==> config.mk <==
export PLATFORM = ihp-sg13g2
export DESIGN_NAME = cache_fill_controller
export DESIGN_NICKNAME = d
export VERILOG_FILES = /design/src/rtl/cache_pkg.sv /design/src/rtl/sat_counter.sv /design/src/rtl/cache_fill_controller.sv
export SDC_FILE = /design/constraint.sdc
export NUM_CORES = 1
export LEC_CHECK = 0
export BUFFER_PORTS_ARGS = -buffer_cell sg13g2_buf_4
export CORE_ASPECT_RATIO = 1.25
export CORE_MARGIN = 17
export CORE_UTILIZATION = 53
export CTS_CLUSTER_DIAMETER = 200
export DETAILED_ROUTE_END_ITERATION = 7
export HOLD_SLACK_MARGIN = 0.03
export PLACE_DENSITY = 0.9
export SLEW_MARGIN = 10
export SYNTH_ARGS = -nofsm -noshare
export SYNTH_HDL_FRONTEND = slang
export SYNTH_SLANG_ARGS = --single-unit
==> constraint.sdc <==
create_clock -name clk -period 5.8 [get_ports clk]
set_input_delay 1.16 -clock clk [delete_from_list [all_inputs] [get_ports clk]]
set_output_delay 1.16 -clock clk [all_outputs]
set_load 0.02 [all_outputs]
==> src/rtl/cache_pkg.sv <==
// +--------------------------------------------------------------------+
// | cache_pkg : shared constants and FSM state type for the cache fill |
// | Rev 1.0                                                            |
// +--------------------------------------------------------------------+
`default_nettype none

package cache_pkg;

   localparam int CACHE_ADDR_W = 15;
   localparam int CACHE_WORD_W = 32;
   localparam int CACHE_CNT_W  = 16;
   localparam int LINE_WORDS   = 4;

   localparam int TAG_HI    = 14;
   localparam int TAG_LO    = 12;
   localparam int INDEX_HI  = 11;
   localparam int INDEX_LO  = 2;
   localparam int OFFSET_HI = 1;
   localparam int OFFSET_LO = 0;
   localparam int OFFSET_W  = OFFSET_HI - OFFSET_LO + 1;

   typedef enum logic [2:0] {
      IDLE    = 3'd0,
      LOOKUP  = 3'd1,
      FILL    = 3'd2,
      WRITE   = 3'd3,
      RESPOND = 3'd4
   } fill_state_t;

endpackage

`default_nettype wire

==> src/rtl/sat_counter.sv <==
// +--------------------------------------------------------------------+
// | sat_counter : up-counter that sticks at all-ones                   |
// | Rev 1.0                                                            |
// +--------------------------------------------------------------------+
`default_nettype none

module sat_counter #(
   parameter int CNT_W = 16
) (
   input  logic             clk,
   input  logic             rst,
   input  logic             i_inc,
   output logic [CNT_W-1:0] o_count
);

   logic [CNT_W-1:0] r_count;

   always_ff @(posedge clk or posedge rst) begin
      if (rst) begin
         r_count <= '0;
      end else if (i_inc && (r_count != {CNT_W{1'b1}})) begin
         r_count <= r_count + 1'b1;
      end
   end

   assign o_count = r_count;

endmodule

`default_nettype wire

==> src/rtl/cache_fill_controller.sv <==
// +--------------------------------------------------------------------+
// | cache_fill_controller : hit check, 4-beat line fill, hit/miss stats|
// | Rev 1.0                                                            |
// +--------------------------------------------------------------------+
`default_nettype none

module cache_fill_controller
   import cache_pkg::*;
#(
   parameter int ADDR_W = CACHE_ADDR_W,
   parameter int WORD_W = CACHE_WORD_W,
   parameter int CNT_W  = CACHE_CNT_W
) (
   input  logic                         clk,
   input  logic                         rst,
   input  logic                         i_cpu_req,
   input  logic [ADDR_W-1:0]            i_cpu_addr,
   output logic                         o_cpu_ready,
   output logic [WORD_W-1:0]            o_cpu_data,
   output logic [ADDR_W-1:0]            o_cache_addr,
   output logic                         o_cache_read_en,
   input  logic                         i_cache_hit,
   input  logic [WORD_W-1:0]            i_cache_rdata,
   output logic                         o_cache_write_en,
   output logic [LINE_WORDS*WORD_W-1:0] o_cache_fill_data,
   output logic                         o_mem_req,
   output logic [ADDR_W-1:0]            o_mem_addr,
   input  logic                         i_mem_ack,
   input  logic [WORD_W-1:0]            i_mem_rdata,
   output logic [CNT_W-1:0]             o_hit_count,
   output logic [CNT_W-1:0]             o_miss_count
);

   localparam logic [OFFSET_W-1:0] LAST_BEAT = OFFSET_W'(LINE_WORDS - 1);

   fill_state_t                         r_state;
   fill_state_t                         w_state_next;
   logic [ADDR_W-1:0]                   r_req_addr;
   logic [OFFSET_W-1:0]                 r_beat;
   logic [LINE_WORDS-1:0][WORD_W-1:0]   r_line_buf;
   logic [WORD_W-1:0]                   r_cpu_data;
   logic                                w_hit_inc;
   logic                                w_miss_inc;

   always_ff @(posedge clk or posedge rst) begin
      if (rst) begin
         r_state <= IDLE;
      end else begin
         r_state <= w_state_next;
      end
   end

   always_comb begin
      w_state_next     = r_state;
      o_cpu_ready      = 1'b0;
      o_cache_read_en  = 1'b0;
      o_cache_write_en = 1'b0;
      o_cache_addr     = '0;
      o_mem_req        = 1'b0;
      o_mem_addr       = '0;
      w_hit_inc        = 1'b0;
      w_miss_inc       = 1'b0;
      case (r_state)
         IDLE: begin
            if (i_cpu_req) begin
               w_state_next = LOOKUP;
            end
         end
         LOOKUP: begin
            o_cache_read_en = 1'b1;
            o_cache_addr    = r_req_addr;
            if (i_cache_hit) begin
               w_hit_inc    = 1'b1;
               w_state_next = RESPOND;
            end else begin
               w_miss_inc   = 1'b1;
               w_state_next = FILL;
            end
         end
         FILL: begin
            // Whole line is fetched from word 0 upward, independent of the requested offset
            o_cache_addr = r_req_addr;
            o_mem_req    = 1'b1;
            o_mem_addr   = {r_req_addr[ADDR_W-1:OFFSET_W], r_beat};
            if (i_mem_ack && (r_beat == LAST_BEAT)) begin
               w_state_next = WRITE;
            end
         end
         WRITE: begin
            o_cache_addr     = r_req_addr;
            o_cache_write_en = 1'b1;
            w_state_next     = RESPOND;
         end
         RESPOND: begin
            o_cache_addr = r_req_addr;
            o_cpu_ready  = 1'b1;
            w_state_next = IDLE;
         end
         default: begin
            w_state_next = IDLE;
         end
      endcase
   end

   always_ff @(posedge clk or posedge rst) begin
      if (rst) begin
         r_req_addr <= '0;
         r_beat     <= '0;
         r_line_buf <= '0;
         r_cpu_data <= '0;
      end else begin
         case (r_state)
            IDLE: begin
               if (i_cpu_req) begin
                  r_req_addr <= i_cpu_addr;
               end
            end
            LOOKUP: begin
               if (i_cache_hit) begin
                  r_cpu_data <= i_cache_rdata;
               end else begin
                  r_beat <= '0;
               end
            end
            FILL: begin
               if (i_mem_ack) begin
                  r_line_buf[r_beat] <= i_mem_rdata;
                  r_beat             <= r_beat + OFFSET_W'(1);
               end
            end
            WRITE: begin
               r_cpu_data <= r_line_buf[r_req_addr[OFFSET_HI:OFFSET_LO]];
            end
            default: begin
            end
         endcase
      end
   end

   assign o_cpu_data        = r_cpu_data;
   assign o_cache_fill_data = r_line_buf;

   sat_counter #(
      .CNT_W (CNT_W)
   ) u_hit_counter (
      .clk     (clk),
      .rst     (rst),
      .i_inc   (w_hit_inc),
      .o_count (o_hit_count)
   );

   sat_counter #(
      .CNT_W (CNT_W)
   ) u_miss_counter (
      .clk     (clk),
      .rst     (rst),
      .i_inc   (w_miss_inc),
      .o_count (o_miss_count)
   );

endmodule

`default_nettype wire

Word-level counts from Yosys, hierarchy flattened. Cells that the tools add are included.

$add $sub $neg: 3. Magnitude comparators: 3. Equal/unequal tests: 12. Muxes and demuxes: 24. Reduce and logical (&&, ||, !) cells: 13.

Operators by type and width (count): 128-bit bitwise mux (1); 32-bit 2-to-1 mux (3); 32-bit binary-select mux with 2-bit select (1); 32-bit demux with 2-bit select (1); 32-bit one-hot mux with 2 select lines (1); 16-bit by 1-bit adder with 16-bit output (second input constant) (2); 16-bit != test (second input constant) (2); 15-bit 2-to-1 mux (2); 3-bit one-hot mux with 4 select lines (1); 2-bit != test (second input constant) (5); 3-bit 2-to-1 mux (3); 1-bit 2-to-1 mux (8); 2-bit AND reduction (4); 3-bit by 2-bit == test with 1-bit output (second input constant) (2); 2-bit by 3-bit < comparator with 1-bit output (second input constant) (2); 1-bit logical AND (4); 2-bit 2-to-1 mux (2); 2-bit one-hot mux with 2 select lines (1); 2-bit nonzero test (2); 4-bit OR reduction (1); 3-bit by 1-bit == test with 1-bit output (second input constant) (1); 3-bit == test (second input constant) (1); 3-bit zero test (1); 3-bit AND reduction (1); other kinds (3) (3).

Flip-flop bits (word level): 212. Bits of input ports: 84. Output and inout port bits: 226. Word-level logic and storage cells: 65.

Logic depth before layout (Yosys ltp). Gate-level depths: netlist of the first run.

Word-level depth: 5. Gate-level depth with buffers: 9.

By module. A second synthesis of the first run with hierarchy kept.

Cells, all modules: 832. Area total of the unflattened synthesis: 18174.8 um2.

By module, submodules not included: cache_fill_controller (times used 1, cells an instance 680, area an instance 15402.4 um2, seq. area each 8818.0 um2); sat_counter (times used 2, cells an instance 76, area an instance 1386.2 um2, seq. area each 783.8 um2).

Least setup slack after synthesis of the first run. No wires, ideal clock.

Path kind: register -> output. Start: register r_state[1]. End: output port o_mem_addr[10]. Arrival: 953 ps. Data required time: 4640 ps. Path slack: 3687 ps. Stages on the path, launching flop included: 7. Buffers on the path: 4. Cell sequence: dfrbpq_1 > buf_8 > and2_1 > buf_2 > buf_1 > buf_1 > and2_1.

Word-level cells in the longest chain between the ends: 2.

Ends and longest elaborated chain: start: declaration (line cache_fill_controller.sv:36) `fill_state_t r_state;`; start signal: assignment (line cache_fill_controller.sv:49) `r_state <= w_state_next;`; 3-bit by 2-bit == test with 1-bit output (line cache_fill_controller.sv:63) `case (r_state)`; 15-bit 2-to-1 mux (line cache_fill_controller.sv:63); end: declaration (line cache_fill_controller.sv:27) `output logic [ADDR_W-1:0] o_mem_addr,`.

Every way passes these cells.

Final worst setup path of the first run.
Start: register r_state[2]. End: output port o_cache_write_en.

Word-level cells in the longest chain between the ends: 2.

Ends and longest elaborated chain: 3-bit by 2-bit == test with 1-bit output (line cache_fill_controller.sv:63); 1-bit 2-to-1 mux (line cache_fill_controller.sv:63); end: declaration (line cache_fill_controller.sv:24) `output logic o_cache_write_en,`.

Every way passes these cells.

==> flow_summary.json, run 1 <==
{
  "r2r-end": "o_cache_fill_data[12]",
  "finalSetupViolCount": 0,
  "crit_top_cell": "sg13g2_buf_1",
  "timing.slew.headroom_pct": 75.15,
  "cts_repair_resize_count": 0,
  "std_cell_rows": 53,
  "postCtsHoldBufs": 0,
  "top_area_cell_type_share_of_the_netlist_area_pct": 59.36,
  "layout_min_cycle_time_ns": 2.633,
  "floorplan.initialDensity_pct": 53.99,
  "timing.final.max_slew_violations": 0,
  "fin_crit_sh_pct": 45.40,
  "synth_sequential_area_ratio_pct": 59.36,
  "placement.io_buffers": 309,
  "skew_ns": 0.01050,
  "worstPathMaxFanout": 8,
  "setup_total_negative_slack_ns": 0,
  "synth_cell_type_count": 31,
  "post-dp-hpwl_mm": 32.60,
  "routed_wire_length_mm": 40.92,
  "post_synthesis_net_count": 833,
  "critical_path.endpoint_type": "primary output",
  "placeableCoreArea_sq_mm": 0.03241,
  "floorplan.die.height_um": 237.1,
  "max_clock_freq_mhz": 379.8,
  "cts.path.max_buffers": 3,
  "hold_viol_final": 0,
  "critical_path.max_stage_delay_ns": 0.30,
  "arrival_ns": 1.47,
  "drt-pass1-iter-count": 4,
  "area.growth.synth_to_final_pct": 34.10,
  "status": "finished, final reports clean",
  "gp_congestion": 0.5585,
  "antenna_found_initial": 0,
  "min-delay-path-class": "reg2reg",
  "finish.utilization_pct": 72.40,
  "avgSynthCellArea_sq_um": 23.36,
  "clock_root_cell": "sg13g2_buf_8",
  "endpoint": "o_cache_write_en",
  "netlist_area_sq_mm": 0.01750,
  "post_synth_inst_count": 749,
  "io-pin-count": 310,
  "globalRoute.totalOverflow": 0,
  "worst-slew-pin-transition_ns": 0.6232,
  "taps_inserted": 0,
  "postCtsSetupBuffers": 0,
  "rsz0062_at_grt": "false",
  "grt_use_total_pct": 11.42,
  "max-vdd-ir-drop_mv": 3.400,
  "synth.largest_area_cell": "sg13g2_dfrbpq_1",
  "worstPathRequired_ns": 4.64,
  "grt_max_degree": 9,
  "number_of_max_fanout_violations_in_the_final_report": 0,
  "first_pass_grt_wire_length_mm": 60.40,
  "detailroute.via_count": 7088,
  "p_leak_nw": 793.4,
  "post-route-drc-count": 0,
  "setup.worst_path.class": "reg2out",
  "floorplan.die.width_um": 196.5,
  "cts_buffers": 32,
  "cp-startpoint": "r_state[2]",
  "cp_cell_sequence": "buf_1 > nor2b_1 > nand2_1 > buf_1 > inv_1 > buf_4",
  "cts.reportedPaths.clkPinSlew_ns": 0.03,
  "yosys-top-cells-area": "sg13g2_dfrbpq_1 59%, sg13g2_mux2_1 15%, sg13g2_mux4_1 7.0%, sg13g2_o21ai_1 3.5%, sg13g2_nand2_1 2.2%",
  "overall_die_area_sq_mm": 0.04660,
  "wire_per_inst_um": 36.57,
  "post_route_cells_drive_above_1_share_pct": 31.37,
  "setup.worst_path.start_class": "register",
  "critical_path.slowest_cell": "sg13g2_nand2_1",
  "worstReg2RegStart": "r_state[1]",
  "clock_tree.htree_level_count": 2,
  "cts_tree": "built",
  "maxCapViolations": 0,
  "first_global_vias": 7395,
  "ff2ff_setup_slack_ns": 3.50,
  "post_drt_via_cell_ratio": 6.334,
  "finalNetCount": 1203,
  "r2r_cells": 9,
  "power.density_cell_area_mw_per_mm2": 273.8,
  "ys_ff_latch": 212,
  "worstSkewPairLatency_ns": 0.30,
  "final_antenna_net_count": 0,
  "numClockSinks": 212,
  "drt_first_iter_violations": 438,
  "antennaDiodeCount": 0,
  "number_of_synthesis_warnings": 1
}
## worst max-delay path: cells and delay by family (launching register included)
kind                   cells  cell delay [ns]
buffers and inverters      4             0.54
flip-flops                 1             0.22
AND/OR/NAND/NOR            2             0.42
## sequential cells by signal, summed over array words and instances (netlist names)
name                    flops
o_cpu_data                 32
o_cache_fill_data         128
r_req_addr                 15
u_miss_counter.o_count     16
r_beat                      2
u_hit_counter.o_count      16
r_state                     3
## area by class of cell
cell class                      count  area, sq um
Clock inverter                      1        10.89
Clock buffer                       33         1388
Timing Repair Buffer              390         5073
Multi-Input combinational cell    470         6532
Sequential cell                   212        10390
Fill cell                        1255         8945
Inverter                           13        72.58
## cells by family (layout without fill, tap and decap cells)
logic type,after synthesis,count (layout),synth area share (%)
AO/OA/AOI/OAI,88,88,4.584
flip-flops,212,212,59.36
buffers and inverters,67,437,3.308
AND/OR/NAND/NOR,190,190,9.416
multiplexers,181,181,22.42
XOR/XNOR,11,11,0.9126
## report_power, final
part           internal, mW  total, mW  switching (mW)
registers              2.77       3.10           0.336
logic                  1.18       2.16           0.978
clock network         0.762       1.17           0.405
total                  4.71       6.42            1.72
## routing by layer
layer   vias to the layer above  wire [um]  track usage (%)
Metal2                     3323      23480            31.62
Metal4                        2       1376           0.6389
Metal5                        -         12                0
Metal1                     3605          -                -
Metal3                      158      16050            15.55
## layout by cell type, fill, tap and decap left out, types with 5 or more instances in the layout
cell type and count:
sg13g2_buf_4 309, sg13g2_dfrbpq_1 212, sg13g2_mux2_1 149, sg13g2_buf_1 81, sg13g2_o21ai_1 68, sg13g2_nand2_1 52
sg13g2_nor2_1 49, sg13g2_and2_1 35, sg13g2_mux4_1 32, sg13g2_buf_16 28, sg13g2_a21oi_1 19, sg13g2_nand3_1 13
sg13g2_inv_1 12, sg13g2_nand4_1 11, sg13g2_xnor2_1 8, sg13g2_nor3_1 6, sg13g2_nand2b_1 5, sg13g2_buf_8 5
## synth_stat cells
| cell | count |
|---|---|
| sg13g2_nor3_1 | 6 |
| sg13g2_inv_1 | 12 |
| sg13g2_buf_2 | 23 |
| sg13g2_nand3_1 | 13 |
| sg13g2_buf_8 | 4 |
| sg13g2_or3_1 | 2 |
| sg13g2_buf_1 | 26 |
| sg13g2_nand3b_1 | 1 |
| sg13g2_nor4_1 | 4 |
| sg13g2_nor2b_1 | 1 |
| sg13g2_inv_2 | 1 |
| sg13g2_nand2_2 | 1 |
| sg13g2_and2_1 | 35 |
| sg13g2_o21ai_1 | 68 |
| sg13g2_nor4_2 | 4 |
| sg13g2_xor2_1 | 3 |
| sg13g2_a21oi_1 | 19 |
| sg13g2_mux4_1 | 32 |
| sg13g2_xnor2_1 | 8 |
| sg13g2_nand4_1 | 11 |
| sg13g2_nand2b_1 | 5 |
| sg13g2_nor2_2 | 1 |
| sg13g2_and3_1 | 2 |
| sg13g2_or2_1 | 2 |
| sg13g2_dfrbpq_1 | 212 |
| sg13g2_nor3_2 | 1 |
| sg13g2_buf_4 | 1 |
| sg13g2_mux2_1 | 149 |
| sg13g2_nand2_1 | 52 |
| sg13g2_nor2_1 | 49 |
| sg13g2_a21o_1 | 1 |
## how the worst min path moves through the flow
stage / startpoint / to / slack, ns / cells after the start
after floorplan: r_state[2] / r_state[0] / 0.30 / 2
after global placement: o_cpu_data[24] / o_cpu_data[24] / 0.27 / 2
after detailed placement: o_cpu_data[3] / o_cpu_data[3] / 0.28 / 2
after CTS: o_cpu_data[3] / o_cpu_data[3] / 0.29 / 2
after global routing: o_cpu_data[8] / o_cpu_data[8] / 0.30 / 2
final: o_cpu_data[3] / o_cpu_data[3] / 0.29 / 2
## per-stage QoR
stage / total power, mW / hold WS [ns] / std cells / cell area (sq um) / worst slack (ns)
2_1_floorplan: 4.238 / 0.2970 / 749 / 17500 / 0.8413
3_3_place_gp: 5.210 / 0.2746 / 1085 / 22060 / 3.168
3_5_place_dp: 5.278 / 0.2791 / 1085 / 22060 / 3.114
4_1_cts: 6.453 / 0.2873 / 1119 / 23460 / 3.135
5_1_grt: 6.664 / 0.2960 / 1119 / 23460 / 3.000
6_report: 6.425 / 0.2855 / 1119 / 23460 / 3.167
No activity file was read; power rests on OpenSTA's default activity.
==> run 2, diff against run 1 <==
Clock period 5.8 ns to 2.5 ns, I/O delays scaled along.
==> flow_summary.json, run 2 (synthesis gave the netlist of run 1 again) <==
{
  "status": "finished, final reports clean",
  "timing.slew.headroom_pct": 80.68,
  "power.density_cell_area_mw_per_mm2": 632.9,
  "layout_min_cycle_time_ns": 2.068,
  "layout_commonest_cell": "sg13g2_buf_4",
  "grt_use_total_pct": 11.34,
  "drt_first_iter_violations": 447,
  "ff2ff_setup_slack_ns": 0.79,
  "worstReg2RegStart": "r_state[1]",
  "commonest_cells_after_routing_fill_and_taps_aside": "311 x sg13g2_buf_4, 212 x sg13g2_dfrbpq_1, 149 x sg13g2_mux2_1",
  "setup_slack_ns": 0.4319,
  "critical_path.endpoint_type": "primary output",
  "maxCapViolations": 0,
  "first_global_vias": 7579,
  "crit_top_cell": "sg13g2_buf_1",
  "worstPathRequired_ns": 2.00,
  "std_cell_rows": 53,
  "clock_root_cell": "sg13g2_buf_8",
  "final.fill_count": 1272,
  "timing.final.max_slew_violations": 0,
  "clockPowerShare_pct": 18.2,
  "max-vdd-ir-drop_mv": 9.117,
  "cts.path.max_buffers": 3,
  "floorplan.die.height_um": 237.1,
  "floorplan.die.width_um": 196.5,
  "rsz0062_at_grt": "false",
  "max_clock_freq_mhz": 483.5,
  "setup_total_negative_slack_ns": 0,
  "min-delay-path-class": "reg2reg",
  "cts_tree": "built",
  "floorplan.initialDensity_pct": 53.99,
  "drt-pass1-iter-count": 4,
  "multi_input_comb_area_sq_mm": 0.006532,
  "post_drt_via_cell_ratio": 6.327,
  "power.internal_mw": 10.93,
  "critical_path.max_stage_delay_ns": 0.20,
  "taps_inserted": 0,
  "cp-startpoint": "r_state[1]",
  "final_antenna_net_count": 0,
  "setup.worst_path.start_class": "register",
  "post_route_cells_drive_above_1_share_pct": 32.33,
  "skew_ns": 0.005911,
  "cts_buffers": 32,
  "number_of_max_fanout_violations_in_the_final_report": 0,
  "cts.reportedPaths.clkPinSlew_ns": 0.03,
  "hold_viol_final": 0,
  "globalRoute.totalOverflow": 0,
  "finalNetCount": 1210,
  "clock_tree.htree_level_count": 2,
  "antenna_found_initial": 0,
  "placeableCoreArea_sq_mm": 0.03241,
  "preCtsSetupSlack_ns": 0.7411,
  "r2r-end": "o_cache_fill_data[27]",
  "grt_max_degree": 9,
  "p_leak_nw": 789.1,
  "routed_wire_length_mm": 40.71,
  "worstSkewPairLatency_ns": 0.29,
  "io-pin-count": 310,
  "switching_share_pct": 26.69,
  "finalSetupViolCount": 0,
  "endpoint": "o_mem_addr[6]",
  "combinationalPowerShare_pct": 33.7,
  "r2r_cells": 6,
  "cp_cell_sequence": "buf_1 > and2_1 > buf_1 > buf_1 > buf_1 > and2_1 > buf_4",
  "placement.io_buffers": 309,
  "post-route-drc-count": 0,
  "worstPathMaxFanout": 8,
  "setup.worst_path.class": "reg2out",
  "seq_area_sq_mm": 0.01039,
  "overall_die_area_sq_mm": 0.04660,
  "first_pass_grt_wire_length_mm": 60.31,
  "numClockSinks": 212,
  "cts_repair_resize_count": 0,
  "fin_crit_sh_pct": 82.72,
  "postCtsSetupBuffers": 0,
  "antennaDiodeCount": 0,
  "holdWs_ns": 0.2857,
  "worst-slew-pin-transition_ns": 0.4843,
  "postCtsHoldBufs": 0,
  "wire_per_inst_um": 36.16,
  "area.growth.synth_to_final_pct": 34.61,
  "switching_power_mw": 3.978,
  "gp_congestion": 0.5567,
  "largest_reg_flops": 128,
  "detailroute.via_count": 7124,
  "arrival_ns": 1.57,
  "seq_power_share_pct": 48.1,
  "critical_path.slowest_cell": "sg13g2_dfrbpq_1",
  "post-dp-hpwl_mm": 32.72
}
[run 2: changes by cell type in the layout (fill, tap and decap cells not counted), sizes merged]
cell,before,now
buf,423,430
[run 2: worst max-delay path: cells and delay by family (launching register included)]
| kind | cells | cell delay, ns |
|---|---|---|
| buffers and inverters | 5 | 0.78 |
| AND/OR/NAND/NOR | 2 | 0.31 |
| flip-flops | 1 | 0.20 |
[run 2: area by class of cell]
class,count,share of cell area (%)
inverter,13,0.3313
clock inverter,1,0.04622
clock buffer,33,5.894
timing repair buffer,397,21.90
sequential,212,44.10
multi-input combinational,470,27.73
[run 2: layer usage]
metal | part of all wire (%) | up-vias | routed length, um | track usage [%]
Metal5 | 0.0025 | - | 1 | 0
Metal4 | 2.1 | 2 | 842 | 0.1258
Metal3 | 40 | 141 | 16430 | 16.06
Metal2 | 58 | 3374 | 23440 | 31.05
Metal1 | - | 3607 | - | -
[run 2: how the worst min path moves through the flow]
stage	start	to	slack (ns)	depth (start not counted)
after floorplan	r_state[2]	r_state[0]	0.30	2
after global placement	o_cpu_data[4]	o_cpu_data[4]	0.28	2
after detailed placement	o_cpu_data[16]	o_cpu_data[16]	0.28	2
after CTS	o_cpu_data[16]	o_cpu_data[16]	0.29	2
after global routing	o_cpu_data[13]	o_cpu_data[13]	0.30	2
final	o_cpu_data[16]	o_cpu_data[16]	0.29	2
[run 2: power groups by stage]
stage / logic (mW) / clock network [mW] / registers [mW]
global placement: 4.95 / 0 / 7.16
finish: 5.03 / 2.71 / 7.17
detailed placement: 5.04 / 0 / 7.20
global route: 5.32 / 2.84 / 7.30
CTS: 5.06 / 2.73 / 7.18
floorplan: 2.24 / 0 / 7.54
[run 2: stage by stage]
step	area [sq um]	util (%)	instances	power, mW
floorplan	17500	-	749	9.779
global placement	22150	68.36	1092	12.11
detailed placement	22150	68.36	1092	12.24
CTS	23550	72.67	1126	14.96
global route	23550	72.67	1126	15.46
finish	23550	72.67	1126	14.91
==> run 3, diff against run 2 <==
Settings changed: ABC_AREA from default to 1, PLACE_DENSITY 0.9 to 0.89.
Clock period 2.5 ns to 2 ns, I/O delays scaled along.
==> flow_summary.json, run 3 <==
{
  "post_drt_via_cell_ratio": 6.367,
  "detailroute.via_count": 9945,
  "final_antenna_net_count": 0,
  "numClockSinks": 212,
  "globalRoutemetal2Util_pct": 34.59,
  "crit_top_cell": "sg13g2_nand2_2",
  "number_of_synthesis_warnings": 1,
  "grt_max_degree": 9,
  "skew_ns": 0.009153,
  "cts.reportedPaths.clkPinSlew_ns": 0.03,
  "grt-busiest-layer": "Metal2",
  "preCtsSetupSlack_ns": 0.1432,
  "max-vdd-ir-drop_mv": 11.41,
  "post_route_cells_drive_above_1_share_pct": 25.10,
  "clock_tree.htree_level_count": 2,
  "cts.path.max_buffers": 3,
  "final.fill_count": 1404,
  "routed_wire_length_mm": 48.30,
  "fin_crit_sh_pct": 96.22,
  "yosys.cell_count.top_type": "sg13g2_nand2_1",
  "floorplan.die.width_um": 198.8,
  "power.density_cell_area_mw_per_mm2": 724.7,
  "max_clock_freq_mhz": 519.7,
  "postCtsHoldBufs": 0,
  "synth_sequential_area_ratio_pct": 57.69,
  "clock_root_cell": "sg13g2_buf_8",
  "r2r_cells": 11,
  "largest_reg_flops": 128,
  "worstPathMaxFanout": 8,
  "overall_die_area_sq_mm": 0.04773,
  "critical_path.slowest_cell": "sg13g2_dfrbpq_1",
  "post_synth_inst_count": 1135,
  "top_area_cell_type_share_of_the_netlist_area_pct": 57.69,
  "critical_path.endpoint_type": "register",
  "worst-slew-pin-transition_ns": 0.3346,
  "placeableCoreArea_sq_mm": 0.03351,
  "dpl-instance-area_sq_mm": 0.02307,
  "finalNetCount": 1646,
  "setup.worst_path.start_class": "register",
  "cp_cell_sequence": "nand2_2 > nor3_2 > nand4_1 > nor3_2 > nand3_1 > nor3_2 > nand3_1 > nand2_2 > buf_8 > nand2_2 > nand2_2",
  "worstReg2RegStart": "u_hit_counter.o_count[0]",
  "finalSetupViolCount": 0,
  "total_power_mw": 17.76,
  "cp-startpoint": "u_hit_counter.o_count[0]",
  "drt_first_iter_violations": 780,
  "post-route-drc-count": 0,
  "hold_viol_final": 0,
  "numPlacedInstances": 1523,
  "ff2ff_setup_slack_ns": 0.08,
  "first_global_vias": 9568,
  "critical_path.max_stage_delay_ns": 0.25,
  "number_of_max_fanout_violations_in_the_final_report": 0,
  "floorplan.die.height_um": 240.1,
  "timing.final.max_slew_violations": 0,
  "cts_buffers": 32,
  "r2r-end": "u_hit_counter.o_count[4]",
  "endpoint": "u_hit_counter.o_count[4]",
  "globalRoute.totalOverflow": 0,
  "seq_area_sq_mm": 0.01039,
  "p_leak_nw": 784.7,
  "metal3_usage_pct": 18.34,
  "maxCapViolations": 0,
  "synth.largest_area_cell": "sg13g2_dfrbpq_1",
  "post-dp-hpwl_mm": 38.16,
  "ys_ff_latch": 212,
  "synth_cell_type_count": 22,
  "layout_commonest_cell": "sg13g2_buf_4",
  "drt-pass1-iter-count": 4,
  "setup_slack_ns": 0.07565,
  "post_synthesis_net_count": 1219,
  "wire_per_inst_um": 30.92,
  "grt_use_total_pct": 13.17,
  "fin_cells": 1562,
  "placement.io_buffers": 309,
  "timing.slew.headroom_pct": 86.66,
  "cts_tree": "built",
  "gp_congestion": 0.5719,
  "commonest_cells_after_routing_fill_and_taps_aside": "310 x sg13g2_buf_4, 256 x sg13g2_nand2_1, 212 x sg13g2_dfrbpq_1",
  "gr-usage-metal4_pct": 1.531,
  "yosys-top-cells-area": "sg13g2_dfrbpq_1 58%, sg13g2_o21ai_1 11%, sg13g2_nand2_1 10%, sg13g2_a21oi_1 4.3%, sg13g2_nor2_1 3.6%",
  "taps_inserted": 0,
  "worstPathRequired_ns": 2.17,
  "layout_min_cycle_time_ns": 1.924,
  "min-delay-path-class": "in2reg",
  "antennaDiodeCount": 0,
  "antenna_found_initial": 0,
  "synth_top_flop_cell": "sg13g2_dfrbpq_1",
  "arrival_ns": 2.10,
  "avgSynthCellArea_sq_um": 15.86,
  "area.growth.synth_to_final_pct": 36.15,
  "multi_input_comb_area_sq_mm": 0.006604,
  "fin_area_sq_mm": 0.02451,
  "commonest_cells_in_the_netlist": "256 x sg13g2_nand2_1, 212 x sg13g2_dfrbpq_1, 210 x sg13g2_o21ai_1",
  "status": "finished, final reports clean",
  "std_cell_rows": 54,
  "worstSkewPairLatency_ns": 0.30,
  "first_pass_grt_wire_length_mm": 72.75,
  "io-pin-count": 310,
  "floorplan.initialDensity_pct": 53.73,
  "netlist_area_sq_mm": 0.01800,
  "setup.worst_path.class": "reg2reg"
}
run 3: changes by cell type after synthesis, sizes merged, moves of 12 or more:
| cell | delta |
|---|---|
| a22oi | +32 |
| o21ai | +142 |
| nand3 | +12 |
| nand2 | +227 |
| nor2 | +40 |
| a21oi | +67 |
| buf | +22 |
| mux4 | -32 |
| mux2 | -149 |
| inv | +64 |
| and2 | -35 |
run 3: stage by stage:
stage	utilization, %	setup TNS [ns]	hold WS, ns
2_1_floorplan	-	0	0.2824
3_3_place_gp	68.85	0	0.2806
3_5_place_dp	68.85	0	0.2830
4_1_cts	73.03	0	0.2616
5_1_grt	73.15	-0.3020	0.2590
6_report	73.15	0	0.2751
run 3: cell families (layout without fill, tap and decap cells):
group | after synthesis | after routing | synth area share, %
buf+inv | 153 | 580 | 5.624
compound gates | 328 | 328 | 16.85
xor+xnor | 17 | 17 | 1.371
simple gates | 425 | 425 | 18.47
flops | 212 | 212 | 57.69
run 3: final cells by class:
class                      instances  share of cell area (%)
sequential                       212                   42.37
multi-input combinational        770                   26.95
timing repair buffer             469                   23.23
clock buffer                      33                   5.663
inverter                          77                   1.747
clock inverter                     1                 0.04441
run 3: metal layers:
metal,up-vias,routed length (um),share of wire (%)
Metal1,4786,-,-
Metal2,4663,25530,53
Metal3,490,19280,40
Metal4,6,3477,7.2
Metal5,-,10,0.021
run 3: critical path, delay by kind of cell, from the launching register on:
kind          cells  cell delay, ns
buf+inv           1            0.12
flops             1            0.25
simple gates     10            1.42
run 3: power breakdown:
| group | switching [mW] | total [mW] | internal [mW] |
|---|---|---|---|
| clock | 1.20 | 3.41 | 2.21 |
| combinational | 3.44 | 5.87 | 2.44 |
| sequential | 0.765 | 8.48 | 7.71 |
| total | 5.41 | 17.8 | 12.4 |
run 3: worst min-delay path by stage:
stage                               from              to  depth (start not counted)
after floorplan           r_req_addr[10]  r_req_addr[10]                          2
after global placement    o_cpu_data[23]  o_cpu_data[23]                          2
after detailed placement  o_cpu_data[29]  o_cpu_data[29]                          2
after CTS                  i_cpu_addr[0]   r_req_addr[0]                          3
after global routing       i_cpu_addr[1]   r_req_addr[1]                          3
final                      i_cpu_addr[0]   r_req_addr[0]                          3
run 3: timing repair:
item	in CTS	in global routing
setup buffers	0	5
endpoints found under the setup margin	0	17
resized for setup	0	2
